[config.mk]
export PLATFORM = asap7
export DESIGN_NAME = alu_operand_aligner_flat
export DESIGN_NICKNAME = d
export VERILOG_FILES = /design/src/rtl/alu_operand_aligner_if.sv /design/src/rtl/alu_operand_aligner.sv /design/src/flat_wrapper.sv
export SDC_FILE = /design/constraint.sdc
export NUM_CORES = 1
export LEC_CHECK = 0
export BUFFER_PORTS_ARGS = -buffer_cell BUFx4_ASAP7_75t_R
export CAP_MARGIN = 25
export CORE_UTILIZATION = 60
export CORNER = BC
export CTS_CLUSTER_SIZE = 16
export DETAILED_ROUTE_END_ITERATION = 8
export HOLD_SLACK_MARGIN = 2.0
export MAX_ROUTING_LAYER = M5
export PLACE_DENSITY = 0.86
export REMOVE_ABC_BUFFERS = 1
export SETUP_SLACK_MARGIN = 15.0
export SLEW_MARGIN = 0
export SYNTH_ARGS = -nofsm -noshare
export SYNTH_HDL_FRONTEND = slang
export SYNTH_SLANG_ARGS = --single-unit
[constraint.sdc]
# times in ps, capacitances in fF
create_clock -name clock -period 550 [get_ports clock]
set_clock_uncertainty 20 [all_clocks]
set_input_delay 0 -clock clock [delete_from_list [all_inputs] [get_ports clock]]
set_output_delay 0 -clock clock [all_outputs]
set_load 0.5 [all_outputs]
[src/rtl/alu_operand_aligner_if.sv]
// alu_operand_aligner_if: data/valid/ready stream with tlast/dest/user sideband.
interface alu_operand_aligner_if #(
    parameter int DATA_WIDTH = 32
);
    logic [DATA_WIDTH-1:0] data;
    logic                  valid;
    logic                  ready;
    logic                  last;
    logic [3:0]            dest;
    logic                  user;
    modport master (output data, valid, last, dest, user, input ready);
    modport slave  (input data, valid, last, dest, user, output ready);
endinterface

[src/rtl/alu_operand_aligner.sv]
// alu_operand_aligner: buffers A/B operands in per-side FIFOs and releases them as in-order aligned pairs.
// Define ALU_ALIGNER_SKEW_MON_EN to add the saturating max_skew monitor output.
module alu_operand_aligner #(
    parameter int DATA_WIDTH = 32,
    parameter int DEPTH      = 4
) (
    input  logic                        clock,
    input  logic                        reset,
    alu_operand_aligner_if.slave        in_a,
    alu_operand_aligner_if.slave        in_b,
    alu_operand_aligner_if.master       out_a,
    alu_operand_aligner_if.master       out_b,
    output logic [$clog2(DEPTH):0]      pending_a,
    output logic [$clog2(DEPTH):0]      pending_b
`ifdef ALU_ALIGNER_SKEW_MON_EN
    ,
    output logic [15:0]                 max_skew
`endif
);
    localparam int AW = $clog2(DEPTH);
    localparam int CW = AW + 1;

    logic [DATA_WIDTH-1:0] mem [2][DEPTH];
    logic [DATA_WIDTH-1:0] din [2];
    logic [CW-1:0]         cnt [2];
    logic [CW-1:0]         wptr [2];
    logic [CW-1:0]         rptr [2];
    logic [1:0]            vld;
    logic [1:0]            rdy;
    logic [1:0]            push;
    logic                  pair_valid;
    logic                  pop;
    logic                  unused;

    function automatic logic [CW-1:0] inc(input logic [CW-1:0] p);
        return (p == CW'(DEPTH - 1)) ? '0 : p + 1'b1;
    endfunction

    assign vld    = {in_b.valid, in_a.valid};
    assign din[0] = in_a.data;
    assign din[1] = in_b.data;

    // Ready depends only on registered occupancy, never on downstream ready.
    always_comb begin
        rdy = '0;
        for (int s = 0; s < 2; s++)
            rdy[s] = !reset && (cnt[s] != CW'(DEPTH));
    end

    assign push       = vld & rdy;
    assign pair_valid = (cnt[0] != '0) && (cnt[1] != '0);
    assign pop        = pair_valid && out_a.ready && out_b.ready;

    always_ff @(posedge clock or posedge reset) begin
        if (reset) begin
            for (int s = 0; s < 2; s++) begin
                for (int i = 0; i < DEPTH; i++)
                    mem[s][i] <= '0;
                cnt[s]  <= '0;
                wptr[s] <= '0;
                rptr[s] <= '0;
            end
        end else begin
            for (int s = 0; s < 2; s++) begin
                if (push[s]) begin
                    mem[s][wptr[s][AW-1:0]] <= din[s];
                    wptr[s]                 <= inc(wptr[s]);
                end
                if (pop)
                    rptr[s] <= inc(rptr[s]);
                cnt[s] <= cnt[s] + CW'(push[s]) - CW'(pop);
            end
        end
    end

    assign in_a.ready  = rdy[0];
    assign in_b.ready  = rdy[1];
    assign pending_a   = cnt[0];
    assign pending_b   = cnt[1];

    assign out_a.valid = pair_valid;
    assign out_b.valid = pair_valid;
    assign out_a.data  = mem[0][rptr[0][AW-1:0]];
    assign out_b.data  = mem[1][rptr[1][AW-1:0]];
    assign out_a.last  = 1'b0;
    assign out_b.last  = 1'b0;
    assign out_a.dest  = '0;
    assign out_b.dest  = '0;
    assign out_a.user  = 1'b0;
    assign out_b.user  = 1'b0;

    assign unused = ^{in_a.last, in_a.dest, in_a.user, in_b.last, in_b.dest, in_b.user,
                      wptr[0][AW], wptr[1][AW], rptr[0][AW], rptr[1][AW]};

`ifdef ALU_ALIGNER_SKEW_MON_EN
    // Each entry ages since its acceptance; a partner arriving later reads that age.
    logic [15:0]   age [2][DEPTH];
    logic [AW-1:0] pidx [2];
    logic [15:0]   skew;

    function automatic logic [15:0] sat(input logic [15:0] x);
        return (&x) ? x : x + 16'd1;
    endfunction

    always_comb begin
        pidx[0] = rptr[0][AW-1:0] + cnt[1][AW-1:0];
        pidx[1] = rptr[1][AW-1:0] + cnt[0][AW-1:0];
        skew    = (push[1] && cnt[0] > cnt[1]) ? sat(age[0][pidx[0]]) :
                  (push[0] && cnt[1] > cnt[0]) ? sat(age[1][pidx[1]]) : '0;
    end

    always_ff @(posedge clock or posedge reset) begin
        if (reset) begin
            for (int s = 0; s < 2; s++)
                for (int i = 0; i < DEPTH; i++)
                    age[s][i] <= '0;
            max_skew <= '0;
        end else begin
            for (int s = 0; s < 2; s++)
                for (int i = 0; i < DEPTH; i++)
                    age[s][i] <= (push[s] && wptr[s][AW-1:0] == AW'(i)) ? '0 : sat(age[s][i]);
            max_skew <= (skew > max_skew) ? skew : max_skew;
        end
    end
`endif
endmodule

[src/flat_wrapper.sv]
// flat-port wrapper written by rule: the top's interface ports become plain ports
module alu_operand_aligner_flat 
#(
    parameter int DATA_WIDTH = 32,
    parameter int DEPTH      = 4
)
  (clock, reset, pending_a, pending_b, in_a_data, in_a_valid, in_a_last, in_a_dest, in_a_user, in_a_ready, in_b_data, in_b_valid, in_b_last, in_b_dest, in_b_user, in_b_ready, out_a_data, out_a_valid, out_a_last, out_a_dest, out_a_user, out_a_ready, out_b_data, out_b_valid, out_b_last, out_b_dest, out_b_user, out_b_ready);
  alu_operand_aligner_if #(.DATA_WIDTH(DATA_WIDTH)) in_a_i ();
  alu_operand_aligner_if #(.DATA_WIDTH(DATA_WIDTH)) in_b_i ();
  alu_operand_aligner_if #(.DATA_WIDTH(DATA_WIDTH)) out_a_i ();
  alu_operand_aligner_if #(.DATA_WIDTH(DATA_WIDTH)) out_b_i ();
  input  logic clock;
  input  logic reset;
  output logic [$clog2(DEPTH):0] pending_a;
  output logic [$clog2(DEPTH):0] pending_b;
  input wire logic [$bits(in_a_i.data)-1:0] in_a_data;
  input wire logic [$bits(in_a_i.valid)-1:0] in_a_valid;
  input wire logic [$bits(in_a_i.last)-1:0] in_a_last;
  input wire logic [$bits(in_a_i.dest)-1:0] in_a_dest;
  input wire logic [$bits(in_a_i.user)-1:0] in_a_user;
  output wire logic [$bits(in_a_i.ready)-1:0] in_a_ready;
  input wire logic [$bits(in_b_i.data)-1:0] in_b_data;
  input wire logic [$bits(in_b_i.valid)-1:0] in_b_valid;
  input wire logic [$bits(in_b_i.last)-1:0] in_b_last;
  input wire logic [$bits(in_b_i.dest)-1:0] in_b_dest;
  input wire logic [$bits(in_b_i.user)-1:0] in_b_user;
  output wire logic [$bits(in_b_i.ready)-1:0] in_b_ready;
  output wire logic [$bits(out_a_i.data)-1:0] out_a_data;
  output wire logic [$bits(out_a_i.valid)-1:0] out_a_valid;
  output wire logic [$bits(out_a_i.last)-1:0] out_a_last;
  output wire logic [$bits(out_a_i.dest)-1:0] out_a_dest;
  output wire logic [$bits(out_a_i.user)-1:0] out_a_user;
  input wire logic [$bits(out_a_i.ready)-1:0] out_a_ready;
  output wire logic [$bits(out_b_i.data)-1:0] out_b_data;
  output wire logic [$bits(out_b_i.valid)-1:0] out_b_valid;
  output wire logic [$bits(out_b_i.last)-1:0] out_b_last;
  output wire logic [$bits(out_b_i.dest)-1:0] out_b_dest;
  output wire logic [$bits(out_b_i.user)-1:0] out_b_user;
  input wire logic [$bits(out_b_i.ready)-1:0] out_b_ready;
  assign in_a_i.data = in_a_data;
  assign in_a_i.valid = in_a_valid;
  assign in_a_i.last = in_a_last;
  assign in_a_i.dest = in_a_dest;
  assign in_a_i.user = in_a_user;
  assign in_a_ready = in_a_i.ready;
  assign in_b_i.data = in_b_data;
  assign in_b_i.valid = in_b_valid;
  assign in_b_i.last = in_b_last;
  assign in_b_i.dest = in_b_dest;
  assign in_b_i.user = in_b_user;
  assign in_b_ready = in_b_i.ready;
  assign out_a_data = out_a_i.data;
  assign out_a_valid = out_a_i.valid;
  assign out_a_last = out_a_i.last;
  assign out_a_dest = out_a_i.dest;
  assign out_a_user = out_a_i.user;
  assign out_a_i.ready = out_a_ready;
  assign out_b_data = out_b_i.data;
  assign out_b_valid = out_b_i.valid;
  assign out_b_last = out_b_i.last;
  assign out_b_dest = out_b_i.dest;
  assign out_b_user = out_b_i.user;
  assign out_b_i.ready = out_b_ready;
  alu_operand_aligner #(.DATA_WIDTH(DATA_WIDTH), .DEPTH(DEPTH)) u_core (.clock(clock), .reset(reset), .in_a(in_a_i), .in_b(in_b_i), .out_a(out_a_i), .out_b(out_b_i), .pending_a(pending_a), .pending_b(pending_b));
endmodule
==> flow_summary.yaml <==
run_status:
  outcome: "finished, final reports clean"
cells_and_area:
  syn_to_final_growth_pct: 34.3
  final_nets: 2582
  seq_area_um2: 102
  mostFrequentLayoutCell: "BUFx2"
  num_antenna_cells: 0
  multiInputGateArea_um2: 84.8
  nFillCells: 1283
  layout_common_cells: "BUFx2, AO21x1, INVx1"
  drive_gt1_frac: 0.462
global_route:
  grt_pass1_vias: 16400
  grt_pass1_wl_um: 8070
  grt-ovfl-total: 0
  grt_usage: 0.184
  grt_max_degree: 135
critical_path:
  start_kind: "register"
  cp.buffers_inverters: 2
  rrSetupSlack_ps: 119
  cp_slowest_cell: "NAND2x2"
  critPathTopFamily: "simple AND/OR/NAND/NOR gates"
  cp.arrival_ps: 472
  max_stage_delay_ps: 116
  path_cells: "NAND2x1 > OA211x2 > BUFx6f > NAND2x2 > OA21x2 > BUFx2"
  r2r_cells: 6
  crit_type: "register to register"
  r2r_end: "u_core.mem[76]"
  crit_fanout: 134
  path_depth: 6
  r2r-start: "u_core.pending_b[1]"
  worst-endpoint-required_ps: 591
  end_kind: "register"
timing:
  setup_viol: 0
  period_share: 0.784
  slew_headroom: 0.0732
  fin_ws_ps: 119
  drv_slew: 0
  worstMarginPinSlew_ps: 297
  rsz0062_at_grt: "false"
  min_period_ps: 431
  clock.fmax_mhz: 2320
  fin_hold_ws_ps: 3.99
  final-hold-violation-count: 0
cts:
  clkLatencyLatePin_ps: 76
  ctsRootBufferMaster: "BUFx4"
  hold_buffers: 413
  cts_resized: 0
  cts_buffers: 31
  cts.path.max_buffers: 3
  cts_setup_buffers: 0
  tritoncts: "done"
  cts.sinks: 270
  ctsHtreeMaxLevel: 1
  path_clk_slew_ps: 13
pwr:
  p_leak_nw: 133
  peakVddDrop_uv: 7270
  p_sw_frac: 0.335
  switchingPower_mw: 1.72
  pwr-share-comb: 0.574
  p_clk_frac: 0.118
  intPower_mw: 3.42
  finalPower_mw: 5.13
  p_per_area_mw_per_mm2: 18100
  seqPwrFrac: 0.309
route:
  vias_per_cell: 6.93
  wl_per_cell_um: 2.07
  route.detailed.drc: 0
  drt_wl_total_um: 5510
  final_antenna_net_count: 0
  top_layer_used: "M5"
  m2Wirelength_um: 1540
  vias: 18400
  first_pass_iters: 6
  wl_m3_um: 2990
  wl_m4_um: 778
  drtIter0Drc: 574
yosys:
  syn-cell-area_um2: 211
  yosysUniqueCellTypes: 22
  ys_warn_count: 1
  avgSynthCellArea_um2: 0.135
  syn_inst: 1564
  synth-seq-cells: 270
  yosysSeqAreaShare: 0.486
floorplan:
  pin_count: 168
  die_h_um: 20.7
  fp.dieW_um: 20.7
  core-area_um2: 348
  rows: 69
  start_util: 0.605
  dieArea_um2: 430
placement:
  dp_hpwl_um: 2400
  portBuffers: 143
  pre_cts_ws_ps: 168
  gp_congestion: 0.591
flow_run:
  maxCapViolations: 0
worst_hold_path:
  hold_class: "input pin to asynchronous set/reset pin"
-- worst min-delay path: stages --
cell and delay (ps):
BUFx2 10, BUFx2 12, BUFx2 12, BUFx4 17, BUFx2 13, BUFx2 12, BUFx2 15, INVx5 8
BUFx8 24
-- power by group through the flow --
stage | sequential [mW] | clock (mW) | combinational (mW)
global route | 1.60 | 0.623 | 3.04
floorplan | 1.70 | 0 | 1.99
global placement | 1.58 | 0 | 2.53
finish | 1.58 | 0.604 | 2.94
CTS | 1.57 | 0.597 | 2.77
detailed placement | 1.59 | 0 | 2.55
-- metal layers --
metal	track usage	vias up
M1	-	6678
M5	0.0323	0
M3	0.310	1835
M4	0.0227	221
M6	-	0
M7	-	-
M2	0.321	9688
-- Yosys cell counts --
cell,number,area [um2]
TIELOx1,1,0.0437
NAND2x2,5,0.729
AND2x2,10,0.875
BUFx6f,18,2.62
OR3x1,4,0.350
XNOR2x2,8,1.28
INVx1,271,11.9
OA211x2,66,7.70
NAND2x1,70,6.12
AO33x2,1,0.146
BUFx2,101,7.36
AND3x1,2,0.175
OA21x2,260,26.5
NOR2x1,67,5.86
XOR2x2,4,0.642
DFFASRHQNx1,270,102
TIEHIx1,1,0.0437
BUFx3,12,1.05
AO21x1,388,33.9
INVx3,1,0.0729
BUFx12f,2,0.525
FAx1,2,0.408
-- area by class of cell --
| cell class | instances | area share |
|---|---|---|
| clock buffer | 55 | 0.0269 |
| clock inverter | 1 | 0.000361 |
| inverter | 272 | 0.0422 |
| multi-input combinational | 887 | 0.300 |
| sequential | 270 | 0.362 |
| tap | 138 | 0.0142 |
| tie | 282 | 0.0436 |
| timing repair buffer | 754 | 0.212 |
-- worst max path at each step --
| stage | start | endpoint | slack (ps) |
|---|---|---|---|
| after floorplan | reset | u_core.mem[100] | -27 |
| after global placement | reset | u_core.mem[198] | 170 |
| after detailed placement | reset | u_core.mem[198] | 168 |
| after CTS | u_core.rptr[0] | out_b_data[22] | 185 |
| after global routing | u_core.pending_b[1] | u_core.mem[10] | 158 |
| final | u_core.pending_b[1] | u_core.mem[76] | 119 |
-- logic make-up after synthesis --
| family | Yosys count | synth area share |
|---|---|---|
| compound gates | 715 | 0.324 |
| buf+inv | 405 | 0.111 |
| flops | 270 | 0.486 |
| simple gates | 158 | 0.0670 |
| xor+xnor | 12 | 0.00913 |
| fa+ha+maj | 2 | 0.00194 |
| other cells | 2 | 0.000415 |
-- flip-flops by register name, indices dropped and copies added, names as in the netlist --
name and count:
u_core.pending_a 3, u_core.mem 256, u_core.pending_b 3, u_core.rptr 4, u_core.wptr 4
-- metrics by stage --
stage	TNS, ps	instances	cell area (um2)	utilization
final	0	2659	283	0.813
after global routing	0	2659	283	0.813
after CTS	0	2471	269	0.773
after detailed placement	0	2002	231	0.664
after global placement	0	2002	231	0.664
after floorplan	-2518	1711	211	-
(Power assumes the default switching activity.)
